==> config.mk <==
export PLATFORM = ihp-sg13g2
export DESIGN_NAME = div_unit
export DESIGN_NICKNAME = d
export VERILOG_FILES = /design/src/rtl/div_unit_pkg.sv /design/src/rtl/div_step.sv /design/src/rtl/div_unit.sv
export SDC_FILE = /design/constraint.sdc
export NUM_CORES = 1
export LEC_CHECK = 0
export BUFFER_PORTS_ARGS = -buffer_cell sg13g2_buf_4
export CAP_MARGIN = 10
export CELL_PAD_IN_SITES_DETAIL_PLACEMENT = 0
export CELL_PAD_IN_SITES_GLOBAL_PLACEMENT = 1
export CORE_ASPECT_RATIO = 1.2
export CORE_MARGIN = 20
export CORE_UTILIZATION = 40
export CTS_CLUSTER_SIZE = 6
export DETAILED_ROUTE_END_ITERATION = 7
export PLACE_DENSITY_LB_ADDON = 0.1
export SLEW_MARGIN = 10
export SYNTH_ARGS = -nofsm -noshare
export SYNTH_HDL_FRONTEND = slang
export SYNTH_HIERARCHICAL = 1
export SYNTH_SLANG_ARGS = --single-unit
==> constraint.sdc <==
create_clock -name clk -period 2.95 [get_ports clk]
set_input_delay 0.59 -clock clk [delete_from_list [all_inputs] [get_ports clk]]
set_output_delay 0.59 -clock clk [all_outputs]
set_load 0.01 [all_outputs]
==> src/rtl/div_unit_pkg.sv <==
// Shared constants, op encodings and FSM state type for the iterative RV32M divide unit.
package div_unit_pkg;

  localparam int XLEN  = 32;
  localparam int CNT_W = 5;

  localparam logic [1:0] OP_DIV  = 2'b00;
  localparam logic [1:0] OP_DIVU = 2'b01;
  localparam logic [1:0] OP_REM  = 2'b10;
  localparam logic [1:0] OP_REMU = 2'b11;

  localparam logic [XLEN-1:0] DIV_ZERO_Q = {XLEN{1'b1}};
  localparam logic [XLEN-1:0] SIGNED_MIN = {1'b1, {(XLEN-1){1'b0}}};

  typedef enum logic [1:0] {
    ST_IDLE = 2'b00,
    ST_BUSY = 2'b01,
    ST_DONE = 2'b10
  } state_t;

  function automatic logic [XLEN-1:0] neg2c(input logic [XLEN-1:0] v);
    return ~v + {{(XLEN-1){1'b0}}, 1'b1};
  endfunction

  function automatic logic [XLEN-1:0] cond_neg(input logic [XLEN-1:0] v, input logic en);
    return en ? neg2c(v) : v;
  endfunction

endpackage

==> src/rtl/div_step.sv <==
// One combinational restoring shift-subtract iteration on unsigned magnitudes.
module div_step
  import div_unit_pkg::*;
(
  input  logic [XLEN:0]   rem_in,
  input  logic [XLEN-1:0] quo_in,
  input  logic [XLEN-1:0] divisor,
  output logic [XLEN:0]   rem_out,
  output logic [XLEN-1:0] quo_out
);

  logic [XLEN+1:0] shifted_s;
  logic [XLEN+1:0] trial_s;

  // Shift in the next dividend bit, trial-subtract, restore when the result goes negative.
  always_comb begin
    shifted_s = {rem_in, quo_in[XLEN-1]};
    trial_s   = shifted_s - {2'b00, divisor};
    if (trial_s[XLEN+1]) begin
      rem_out = shifted_s[XLEN:0];
      quo_out = {quo_in[XLEN-2:0], 1'b0};
    end else begin
      rem_out = trial_s[XLEN:0];
      quo_out = {quo_in[XLEN-2:0], 1'b1};
    end
  end

endmodule

==> src/rtl/div_unit.sv <==
// Iterative RV32M DIV/DIVU/REM/REMU unit: one quotient bit per cycle, result held until
// the write-back stage accepts it.
module div_unit
  import div_unit_pkg::*;
(
  input  logic            clk,
  input  logic            rst,
  input  logic            start,
  input  logic [1:0]      op,
  input  logic [XLEN-1:0] rs1_val,
  input  logic [XLEN-1:0] rs2_val,
  input  logic [4:0]      rd_in,
  input  logic            flush,
  input  logic            result_ready,
  output logic            busy,
  output logic            done,
  output logic [XLEN-1:0] result,
  output logic [4:0]      rd_out,
  output logic            rf_we
);

  localparam logic [CNT_W-1:0] CNT_LAST = CNT_W'(XLEN - 1);
  localparam logic [CNT_W-1:0] CNT_ONE  = CNT_W'(1);

  state_t          state_r, state_nxt_s;
  logic [CNT_W-1:0] cnt_r;
  logic [XLEN:0]   rem_r;
  logic [XLEN-1:0] quo_r, dvs_r, result_r;
  logic [4:0]      rd_r;
  logic            is_rem_r, neg_q_r, neg_r_r;

  logic            signed_op_s, is_rem_s, a_neg_s, b_neg_s;
  logic            div_zero_s, ovf_s, special_s, last_step_s;
  logic [XLEN-1:0] special_res_s, final_res_s;
  logic [XLEN:0]   rem_nxt_s;
  logic [XLEN-1:0] quo_nxt_s;

  div_step u_step (
    .rem_in  (rem_r),
    .quo_in  (quo_r),
    .divisor (dvs_r),
    .rem_out (rem_nxt_s),
    .quo_out (quo_nxt_s)
  );

  // Decode the incoming op and classify the operands that bypass the iteration.
  always_comb begin
    signed_op_s = 1'b0;
    is_rem_s    = 1'b0;
    case (op)
      OP_DIV:  begin signed_op_s = 1'b1; is_rem_s = 1'b0; end
      OP_DIVU: begin signed_op_s = 1'b0; is_rem_s = 1'b0; end
      OP_REM:  begin signed_op_s = 1'b1; is_rem_s = 1'b1; end
      OP_REMU: begin signed_op_s = 1'b0; is_rem_s = 1'b1; end
      default: begin signed_op_s = 1'b0; is_rem_s = 1'b0; end
    endcase
    a_neg_s    = signed_op_s & rs1_val[XLEN-1];
    b_neg_s    = signed_op_s & rs2_val[XLEN-1];
    div_zero_s = (rs2_val == {XLEN{1'b0}});
    ovf_s      = signed_op_s & (rs1_val == SIGNED_MIN) & (rs2_val == DIV_ZERO_Q);
    special_s  = div_zero_s | ovf_s;
    if (div_zero_s) begin
      special_res_s = is_rem_s ? rs1_val : DIV_ZERO_Q;
    end else begin
      special_res_s = is_rem_s ? {XLEN{1'b0}} : SIGNED_MIN;
    end
  end

  assign last_step_s = (cnt_r == CNT_LAST);
  assign final_res_s = is_rem_r ? cond_neg(rem_nxt_s[XLEN-1:0], neg_r_r)
                                : cond_neg(quo_nxt_s, neg_q_r);

  // State register.
  always_ff @(posedge clk) begin
    if (rst) begin
      state_r <= ST_IDLE;
    end else begin
      state_r <= state_nxt_s;
    end
  end

  // Next-state logic; flush beats everything except reset.
  always_comb begin
    state_nxt_s = ST_IDLE;
    case (state_r)
      ST_IDLE: begin
        if (flush || !start) begin
          state_nxt_s = ST_IDLE;
        end else if (special_s) begin
          state_nxt_s = ST_DONE;
        end else begin
          state_nxt_s = ST_BUSY;
        end
      end
      ST_BUSY: begin
        if (flush) begin
          state_nxt_s = ST_IDLE;
        end else if (last_step_s) begin
          state_nxt_s = ST_DONE;
        end else begin
          state_nxt_s = ST_BUSY;
        end
      end
      ST_DONE: begin
        if (flush || result_ready) begin
          state_nxt_s = ST_IDLE;
        end else begin
          state_nxt_s = ST_DONE;
        end
      end
      default: state_nxt_s = ST_IDLE;
    endcase
  end

  // Output decode; a flush in DONE suppresses the write.
  always_comb begin
    busy  = 1'b0;
    done  = 1'b0;
    case (state_r)
      ST_IDLE: begin busy = 1'b0; done = 1'b0; end
      ST_BUSY: begin busy = 1'b1; done = 1'b0; end
      ST_DONE: begin busy = 1'b1; done = 1'b1; end
      default: begin busy = 1'b0; done = 1'b0; end
    endcase
    rf_we  = done & result_ready & ~flush;
    result = result_r;
    rd_out = rd_r;
  end

  // Operand capture, iteration and result fixup.
  always_ff @(posedge clk) begin
    if (rst) begin
      cnt_r    <= {CNT_W{1'b0}};
      rem_r    <= {(XLEN+1){1'b0}};
      quo_r    <= {XLEN{1'b0}};
      dvs_r    <= {XLEN{1'b0}};
      result_r <= {XLEN{1'b0}};
      rd_r     <= 5'd0;
      is_rem_r <= 1'b0;
      neg_q_r  <= 1'b0;
      neg_r_r  <= 1'b0;
    end else begin
      case (state_r)
        ST_IDLE: begin
          if (start && !flush) begin
            rd_r     <= rd_in;
            is_rem_r <= is_rem_s;
            neg_q_r  <= a_neg_s ^ b_neg_s;
            neg_r_r  <= a_neg_s;
            quo_r    <= cond_neg(rs1_val, a_neg_s);
            dvs_r    <= cond_neg(rs2_val, b_neg_s);
            rem_r    <= {(XLEN+1){1'b0}};
            cnt_r    <= {CNT_W{1'b0}};
            if (special_s) begin
              result_r <= special_res_s;
            end
          end
        end
        ST_BUSY: begin
          if (!flush) begin
            rem_r <= rem_nxt_s;
            quo_r <= quo_nxt_s;
            cnt_r <= cnt_r + CNT_ONE;
            if (last_step_s) begin
              result_r <= final_res_s;
            end
          end
        end
        default: begin
        end
      endcase
    end
  end

endmodule

==> results.md, run 1 <==
- Placed cells: 2132
- CTS tree: done
- Largest net degree at the start of global routing: 17
- Internal: 4.87 mW
- Setup Skew: 0.00695 ns
- Sequential cell area fraction in the yosys report: 31.1%
- Non-filler cells, final: 2244
- Violated checks: max-fanout violations, negative setup slack
- Commonest non-fill, non-tap cell in the layout: buf_1
- Max-cap violations: 0
- Hold WC Path Type: flop to flop
- Unrepaired setup endpoints after global routing: yes
- TritonCTS Buffers: 49
- Hpwl dp: 49000 um
- Dpl cell area: 0.0266 mm2
- Iter 0 DRT Violations: 584
- Routed WL: 60100 um
- Commonest cells after routing, fill and taps aside: buf_1 (353), tiehi (144), nor2_1 (143)
- CP endpoint kind: flop
- Max Clk Rate: 282 MHz
- IR drop worst, VDD: 5.46 mV
- Fin area: 0.0289 mm2
- Top-area cell type share of the netlist area: roughly 31%
- Clk slew on worst S/H paths: 0.03 ns
- Distinct cells, synth: 39
- Slowest CP cell: a221oi_1
- Post-Synthesis Cells: 1697
- Top cell by count, worst path: a221oi_1
- Clock Sink Count: between 100 and 150
- Initial antenna violation count: 0
- Crit-path max FO: 8
- Layout area overhead: 27.5%
- Synthesized area per cell: 13.4 um2
- Share of layout cells above drive strength 1: 14.6%
- Total number of vias: 13500
- I/O Pins: between 100 and 150
- H-tree Lvls: 5
- Pwr/cell area: 217 mW/mm2
- Cell Rows: 68
- Cell family with most CP delay: simple AND/OR/NAND/NOR gates
- Gpl congestion: 0.516
- Vias in the first global route: roughly 14000
- Port Buffers: 115
- Crit path largest cell delay: 0.22 ns
- Status: finished with violations
- Total gr overflow: 0
- Final setup vio count: 31
- Leading area contributor after synthesis: dfrbpq_1
- Worst Max-Slew Pin Slew: 0.545 ns
- First-pass DRT Iterations: 4
- Tap Count: 0
- Post-route ant nets: 0
- Nets: 2306
- First-pass GRT wire length: just over 90000 um
- Register bit total from synthesis: ~140
- Pleak: about 1800 nW
- Final WS setup: -0.592 ns
- Core region area: 0.0558 mm2
- Sw power: 1.41 mW
- Worst path required time: 3.21 ns
- WP buf/inv: 7
- Logic gate share of total power: 18.0%
- Synth Cell Area: 0.0227 mm2
- Die ar.: 0.0775 mm2
- Initial core utilization: between 40% and 50%
- Skew-Pair Late Insertion Delay: 0.38 ns
- Total GRT Usage: 10.3%
- Die span in y: 301 um
- Max Slew Vio Count: 0
- # DRC: 0
- Hold Slack: about 0.29 ns
- Crit path time final: 3.54 ns
- Pins over their fanout limit: 1
- Part of the power in registers: 44.0%
- Sw frac: 22.4%
- Final Hold Fails: 0
- # hold bufs at CTS: 0
- Die width: 257 um
- Clock share of power: 37.9%
- Vias per std cell: approximately 6.0
- Rel. slew slack: roughly four fifths
- Startpoint Class: flop
- Root Buffer: buf_8
- Synth Warn #: 4
- N_diodes: 0
- CTS max path bufs: 3
- Filler cell count: 3421
- Crit share post-route: 120%
- Largest cells by area after synthesis: dfrbpq_1 (31%), o21ai_1 (5.5%), xnor2_1 (5.2%), a21oi_1 (4.8%), nor2_1 (4.7%)
- WS Path Type: flop to flop
- Wire per inst: 26.8 um
- CP Data Arrival Time: 3.80 ns
cell type report:
cell class                 count  area [um2]  share of cell area (%)
tie                          144        1050                    3.61
clock buffer                  49        1500                    5.20
sequential                   144        7070                    24.4
timing repair buffer         529        5110                    17.7
multi-input combinational   1292       13700                    47.4
inverter                      70         390                    1.35
clock inverter                16        87.1                   0.301
flip-flops by register name, summed over array words and instances (netlist names):
name      flops
cnt_r         5
neg_q_r       1
state_r       2
rem_r        33
neg_r_r       1
is_rem_r      1
rd_out        5
result       32
quo_r        32
dvs_r        32
cells in the mapped netlist (all sizes together):
| library cell | count |
|---|---|
| nand4 | 40 |
| or2 | 29 |
| inv | 70 |
| nand3b | 9 |
| o21ai | 137 |
| mux2 | 29 |
| a221oi | 38 |
| and4 | 11 |
| nor4 | 45 |
| or3 | 31 |
| nand2 | 115 |
| xnor2 | 82 |
| xor2 | 60 |
| nor2b | 43 |
| tiehi | 1 |
| and3 | 23 |
| and2 | 12 |
| nor3 | 76 |
| nand2b | 50 |
| a21o | 18 |
| nand3 | 52 |
| nor2 | 174 |
| a22oi | 72 |
| buf | 190 |
| a21oi | 126 |
| dfrbpq | 144 |
| or4 | 20 |
repair_timing:
| action | 4_1_cts | 5_1_grt |
|---|---|---|
| pin swaps | 77 | 46 |
| gates cloned | 0 | 0 |
| endpoints found under the setup margin | 31 | 46 |
| setup buffers | 50 | 14 |
| resized for setup | 37 | 40 |
routing by layer:
layer | up-vias | global-route usage, % | wire (um)
Metal4 | 0 | 0.168 | 2000
Metal2 | 6257 | 25.4 | 31500
Metal5 | - | 0 | 0
Metal1 | 6969 | - | -
Metal3 | 305 | 16.4 | 26600
path summary, 6_finish.rpt:
kind | startpoint | end | slack (ns) | cells past startpoint
worst max register to register | rem_r[13]$_SDFFE_PP0P_ | result[22]$_SDFFE_PP0P_ | -0.59 | 25
worst min-delay path | result[21]$_SDFFE_PP0P_ | result[21]$_SDFFE_PP0P_ | 0.29 | 2
worst max-delay path | rem_r[13]$_SDFFE_PP0P_ | result[22]$_SDFFE_PP0P_ | -0.59 | 25
worst min register to register | result[21]$_SDFFE_PP0P_ | result[21]$_SDFFE_PP0P_ | 0.29 | 2
kinds of logic (layout without fill, tap and decap cells):
group | after synthesis | after routing | synth area share (%)
AO/OA/AOI/OAI | 391 | 391 | 17.5
flip-flops | 144 | 144 | 31.1
buffers and inverters | 260 | 664 | 9.64
AND/OR/NAND/NOR | 730 | 730 | 30.3
other | 1 | 144 | 0.0320
XOR/XNOR | 142 | 142 | 9.08
multiplexers | 29 | 29 | 2.32
stage by stage:
step	setup slack, ns	power (mW)	TNS (ns)	utilization, %
detailed placement	-0.541	3.82	-12.45	47.7
CTS	-0.450	6.27	-10.17	51.4
finish	-0.592	6.28	-14.54	51.9
global route	-0.824	6.52	-22.80	51.9
global placement	-0.488	3.82	-10.85	47.7
floorplan	-0.0592	3.47	-0.567	-
worst register-to-register path: stages (launching register included):
cell and delay (ns):
dfrbpq_2 0.19, nor2b_2 0.09, a221oi_1 0.18, nand4_1 0.21, a221oi_1 0.22, buf_1 0.11
nand2b_1 0.08, nand3_1 0.15, a221oi_1 0.20, o21ai_1 0.12, and2_2 0.11, a221oi_1 0.19
buf_8 0.15, buf_2 0.11, buf_16 0.09, buf_16 0.07, a21oi_2 0.03, xnor2_1 0.15
buf_2 0.12, or3_1 0.16, nor4_1 0.12, nand3_1 0.13, buf_1 0.10, a21oi_1 0.13
or4_1 0.15, o21ai_1 0.06
power by group through the flow:
stage	registers (mW)	clock network (mW)	logic [mW]
2_1_floorplan	2.76	0	0.701
3_3_place_gp	2.79	0	1.03
3_5_place_dp	2.79	0	1.04
4_1_cts	2.76	2.41	1.09
5_1_grt	2.77	2.51	1.24
6_report	2.76	2.38	1.13
(Power assumes the default switching activity.)
==> run 2, diff against run 1 <==
Settings changed: BUFFER_PORTS_ARGS -buffer_cell sg13g2_buf_4 to -buffer_cell sg13g2_buf_1, CORE_ASPECT_RATIO 1.2 to 1.1, CORE_UTILIZATION 40 to 43.
==> run 2 against run 1 <==
The flow still finishes with violations (max-fanout violations, negative setup slack); routed wire length rose by 0.73%; highest routed layer is now Metal5; final cell count shrank 0.22%; via count increased by 0.28%; die area decreased by 6.1%; non-clock buffer count shrank 5; combinational power is essentially flat.
==> results.md, run 2 (synthesis gave the netlist of run 1 again) <==
- Final WS setup: -0.545 ns (+0.0464 ns)
- Vias in the first global route: 13800 (-1.2%)
- Tap Count: 0 (unchanged)
- Core region area: 0.0521 mm2 (-6.5%)
- Iter 0 DRT Violations: 804 (+38%)
- Cell Rows: 63 (-7.4%)
- Dpl cell area: 0.0256 mm2 (-3.6%)
- Initial antenna violation count: 0 (unchanged)
- Pwr/cell area: 224 mW/mm2 (+3.1%)
- Final setup vio count: 31 (unchanged)
- Metal4 WL post-DR: 2050 um (+2.3%)
- Hold WC Path Type: flop to flop
- Max Clk Rate: 286 MHz (+1.3%)
- Root Buffer: buf_8
- IR drop worst, VDD: 6.23 mV (+14%)
- CTS tree: done
- Pleak: 1610 nW (-11%)
- CTS max path bufs: 3 (unchanged)
- Max-cap violations: 0 (unchanged)
- Final Hold Fails: 0 (unchanged)
- Crit share post-route: 118% (-1.6 points)
- Hold Slack: 0.289 ns (+0.00190 ns)
- Wl on Metal2: 31700 um (+0.77%)
- Storage cell area: 0.00708 mm2 (+0.18%)
- Rel. slew slack: 79.0% (+0.79 points)
- Crit path largest cell delay: 0.26 ns (+0.04 ns)
- Wire per inst: 27.0 um (+0.96%)
- Die width: 259 um (+0.62%)
- Violated checks: max-fanout violations, negative setup slack
- Area of the multi-input gates: 0.0137 mm2 (+0.12%)
- Total gr overflow: 0 (unchanged)
- Commonest cells after routing, fill and taps aside: buf_1 (463), tiehi (144), nor2_1 (143)
- Commonest non-fill, non-tap cell in the layout: buf_1
- Startpoint Class: flop
- H-tree Lvls: 5 (unchanged)
- First-pass DRT Iterations: 5 (+1)
- Routed WL: 60500 um (+0.73%)
- Largest Register: rem_r
- TritonCTS Buffers: 49 (unchanged)
- CP Data Arrival Time: 3.74 ns (-0.06 ns)
- Vias per std cell: 6.06 (+0.50%)
- Post-route setup TNS: -12.64 ns (+1.90 ns)
- Crit path time final: 3.50 ns (-0.0464 ns)
- Slowest CP cell: or4_1
- Util after Layout: 54.0% (+2.1 points)
- Fin area: 0.0282 mm2 (-2.7%)
- First-pass GRT wire length: 92200 um (-0.87%)
- Skew-Pair Late Insertion Delay: 0.38 ns (about the same)
- Worst Max-Slew Pin Slew: 0.526 ns (-0.0197 ns)
- Port Buffers: 115 (unchanged)
- WS Path Type: flop to flop
- Layout area overhead: 24.0%
- Total GRT Usage: 10.8% (+0.58 points)
- Max Slew Vio Count: 0 (unchanged)
- Post-route ant nets: 0 (unchanged)
- CP endpoint kind: flop
- Largest register FFs: 33 (unchanged)
- Worst path required time: 3.19 ns (-0.02 ns)
- Unrepaired setup endpoints after global routing: yes
- # DRC: 0 (unchanged)
- Clock Sink Count: 144 (unchanged)
- Initial core utilization: 43.6% (+2.8 points)
- I/O Pins: 116 (unchanged)
- Total number of vias: 13600 (+0.28%)
- Detailed-routed wire length on Metal3: 26800 um (+0.42%)
- Largest net degree at the start of global routing: 17 (unchanged)
- Die ar.: 0.0728 mm2 (-6.1%)
- Crit-path max FO: 7 (-1)
- N_diodes: 0 (unchanged)
- Status: finished with violations
- Pwr Total: 6.30 mW (+0.33%)
- Setup Skew: 0.00584 ns (-0.00111 ns)
- Clk slew on worst S/H paths: 0.03 ns (about the same)
- Die span in y: 281 um (-6.6%)
- Hpwl dp: 48700 um (-0.50%)
- Share of layout cells above drive strength 1: 10.1% (-4.5 points)
- Nets: 2301 (-0.22%)
- Filler cell count: 3155 (-7.8%)
- Pins over their fanout limit: 1 (unchanged)
- Gpl congestion: 0.509 (-1.3%)
==> run 2: changes by cell type in the layout (fill, tap and decap cells not counted), moves of 6 or more <==
cell      before  now
buf_8         43   50
buf_2         40   34
buf_4        122    7
dfrbpq_1     136  129
dfrbpq_2       8   15
buf_1        353  463
==> run 2: final cells by class <==
type	count	area share, %
multi-input combinational	1292	48.8
sequential	144	25.1
timing repair buffer	524	15.3
clock buffer	49	5.34
tie	144	3.71
inverter	70	1.40
clock inverter	16	0.309
==> run 2: worst max-delay path, delay by kind of cell (launching register included) <==
kind / cells / cell delay (ns)
compound gates: 8 / 1.10
xor+xnor: 1 / 0.11
buf+inv: 8 / 0.77
flops: 1 / 0.19
simple gates: 8 / 1.18
==> run 2: worst paths after layout <==
check	start	end	slack, ns	depth (start not counted)
worst max-delay path	dvs_r[3]$_SDFFE_PP0P_	result[25]$_SDFFE_PP0P_	-0.55	25
worst min-delay path	result[30]$_SDFFE_PP0P_	result[30]$_SDFFE_PP0P_	0.29	2
worst max register to register	dvs_r[3]$_SDFFE_PP0P_	result[25]$_SDFFE_PP0P_	-0.55	25
worst min register to register	result[30]$_SDFFE_PP0P_	result[30]$_SDFFE_PP0P_	0.29	2
==> run 2: metrics by stage <==
step / setup WS (ns) / instances
global route: -0.798 / 2239
CTS: -0.367 / 2234
global placement: -0.357 / 2111
finish: -0.545 / 2239
detailed placement: -0.447 / 2111
floorplan: -0.0592 / 1840
==> run 2: where the power goes <==
| part | internal (mW) | switching (mW) | total, mW |
|---|---|---|---|
| clock | 1.62 | 0.749 | 2.37 |
| sequential | 2.72 | 0.0462 | 2.77 |
| combinational | 0.527 | 0.631 | 1.16 |
| total | 4.87 | 1.43 | 6.30 |
==> run 2: routing by layer <==
layer	GRT usage, %	up-vias	part of all wire [%]
Metal5	0	-	0.066
Metal4	0.319	10	3.4
Metal1	-	6968	-
Metal2	26.3	6250	52
Metal3	17.5	341	44
==> run 2: timing repair <==
item / 4_1_cts / 5_1_grt
setup buffers: 60 / 21
gates resized for setup: 52 / 34
hold buffers: 0 / 0
pin swaps: 55 / 68
endpoints found under the setup margin: 30 / 34
==> run 3, diff against run 2 <==
Settings changed: CORE_UTILIZATION 43 to 50, CTS_BUF_LIST set to sg13g2_buf_16.
Clock period 2.95 ns to 4.45 ns, I/O delays scaled along.
==> run 3 against run 2 <==
The flow finishes with violations (max-fanout violations); highest routed layer unchanged; utilization up 4.8 points; combinational power shrank 52%; largest power group is now clock; power fell by 27%; cell area shrank 7.2%; maximum frequency decreased by 9.8%; via count down 6.9%; critical path type unchanged; non-clock buffer count fell by 265.
==> results.md, run 3 (synthesis gave the netlist of run 1 again) <==
- Total GRT Usage: 11.4% (+0.51 points)
- Detailed-routed wire length on Metal3: 24800 um (-7.5%)
- Crit-path max FO: 8 (+1)
- Vias per std cell: 6.40 (+5.6%)
- CTS tree: done
- Metal4 WL post-DR: 2110 um (+3.1%)
- Hold WC Path Type: flop to flop
- TritonCTS Buffers: 49 (unchanged)
- Initial core utilization: 51.1% (+7.6 points)
- H-tree Lvls: 5 (unchanged)
- Commonest cells after routing, fill and taps aside: buf_1 (256), nor2_1 (146), dfrbpq_1 (144), tiehi (144), o21ai_1 (137)
- Setup Skew: 0.0207 ns (+0.0148 ns)
- Wire per inst: 28.1 um (+4.0%)
- Total number of vias: 12600 (-6.9%)
- Status: finished with violations
- CP Data Arrival Time: 4.03 ns (+0.29 ns)
- N_diodes: 0 (unchanged)
- Share of layout cells above drive strength 1: 5.37% (-4.7 points)
- Pins over their fanout limit: 1 (unchanged)
- Commonest non-fill, non-tap cell in the layout: buf_1
- Wl on Metal2: 28600 um (-9.7%)
- Die width: 243 um (-6.1%)
- Place WS: 0.648 ns (+1.09 ns)
- Cell Rows: 58 (-7.9%)
- First-pass DRT Iterations: 4 (-1)
- Hold Slack: 0.281 ns (-0.00796 ns)
- Crit path time final: 3.88 ns (+0.381 ns)
- Post-route ant nets: 0 (unchanged)
- Crit share post-route: 87.1% (-31 points)
- Hpwl dp: 44400 um (-8.8%)
- Final setup vio count: 0 (-100%)
- Largest Register: rem_r
- # DRC: 0 (unchanged)
- Gpl congestion: 0.532 (+4.5%)
- Violated checks: max-fanout violations
- Pleak: 1260 nW (-22%)
- Skew-Pair Late Insertion Delay: 0.30 ns (-0.08 ns)
- Vias in the first global route: 12600 (-8.6%)
- Hold Crit Depth: 2 (unchanged)
- Tap Count: 0 (unchanged)
- R2r worst-path depth: 20 (-20%)
- I/O Pins: 116 (unchanged)
- IR drop worst, VDD: 7.42 mV (+19%)
- Largest register FFs: 33 (unchanged)
- Iter 0 DRT Violations: 878 (+9.2%)
- Worst Max-Slew Pin Slew: 0.672 ns (+0.146 ns)
- Initial antenna violation count: 0 (unchanged)
- Post-route setup TNS: 0 ns (+12.64 ns)
- Routed WL: 55500 um (-8.3%)
- Final Hold Fails: 0 (unchanged)
- Max-cap violations: 0 (unchanged)
- Clock Sink Count: 144 (unchanged)
- Startpoint Class: flop
- Die ar.: 0.0641 mm2 (-12%)
- First-pass GRT wire length: 85100 um (-7.7%)
- CTS max path bufs: 3 (unchanged)
- Worst path required time: 4.60 ns (+1.41 ns)
- Port Buffers: 115 (unchanged)
- Total gr overflow: 0 (unchanged)
- Die span in y: 263 um (-6.2%)
- Rel. slew slack: 73.2% (-5.8 points)
- # hold bufs at CTS: 0 (unchanged)
- Core region area: 0.0444 mm2 (-15%)
- Max Slew Vio Count: 0 (unchanged)
- Largest net degree at the start of global routing: 17 (unchanged)
- Clk slew on worst S/H paths: 0.02 ns (about the same)
- Unrepaired setup endpoints after global routing: no
- Layout area overhead: 15.1%
- Final WS setup: 0.574 ns (+1.12 ns)
- WS Path Type: flop to flop
- Max Clk Rate: 258 MHz (-9.8%)
- Post-CTS sizing: 0 (-100%)
- Nets: 2036 (-12%)
- Post-CTS setup buffer count: 0 (-100%)
- CP endpoint kind: flop
- Pwr/cell area: 176 mW/mm2 (-21%)
- Root Buffer: buf_16
-- run 3: changes by cell type in the layout (fill, tap and decap cells not counted), moves of 8 or more --
cell / before / now
buf_1: 463 / 256
buf_8: 50 / 0
buf_2: 34 / 3
buf_16: 19 / 49
dfrbpq_1: 129 / 144
dfrbpq_2: 15 / 0
nor4_1: 24 / 37
nor4_2: 21 / 8
a21oi_1: 113 / 121
a21oi_2: 13 / 5
-- run 3: through the flow --
stage          instances  cell area [um2]  power, mW  utilization (%)
2_1_floorplan       1840            23700       2.27                -
3_3_place_gp        1909            23800       2.40             53.6
3_5_place_dp        1909            23800       2.40             53.6
4_1_cts             1974            26100       4.61             58.8
5_1_grt             1974            26100       4.75             58.8
6_report            1974            26100       4.61             58.8
-- run 3: worst max-delay path: stages (launching register included) --
cell	delay, ns
dfrbpq_1	0.21
nor2b_1	0.17
a22oi_1	0.09
and4_1	0.12
a221oi_1	0.29
or2_2	0.19
nand3_1	0.11
a221oi_1	0.24
o21ai_1	0.14
and2_2	0.12
a221oi_1	0.17
buf_2	0.19
buf_2	0.18
nor2_2	0.06
xnor2_1	0.15
or4_1	0.34
nor2_1	0.35
nand3_1	0.17
and4_1	0.14
or4_1	0.19
o21ai_1	0.10
-- run 3: path summary, 6_finish.rpt --
path | to | start | slack [ns]
worst min register to register | result[21]$_SDFFE_PP0P_ | result[21]$_SDFFE_PP0P_ | 0.28
worst max-delay path | result[22]$_SDFFE_PP0P_ | dvs_r[2]$_SDFFE_PP0P_ | 0.57
worst max register to register | result[22]$_SDFFE_PP0P_ | dvs_r[2]$_SDFFE_PP0P_ | 0.57
worst min-delay path | result[21]$_SDFFE_PP0P_ | result[21]$_SDFFE_PP0P_ | 0.28
-- run 3: final cells by class --
class                   count  area, um2
clock buffers              49       2220
clock inverters            16       87.1
fillers                  2565      18300
inverters                  70        385
multi-input cells        1292      13500
flip-flops and latches    144       7050
tie cells                 144       1050
repair buffers            259       1890
-- run 3: per-layer routing --
layer   part of all wire, %  vias to the layer above  GRT usage [%]
Metal5                0.029                        -              0
Metal4                  3.8                        4          0.271
Metal3                   45                      356           18.1
Metal2                   52                     5859           28.1
Metal1                    -                     6410              -
-- run 3: power by group --
group	internal [mW]	switching [mW]	total, mW
sequential	1.80	0.0361	1.84
combinational	0.213	0.348	0.561
clock	1.60	0.600	2.20
total	3.62	0.983	4.61
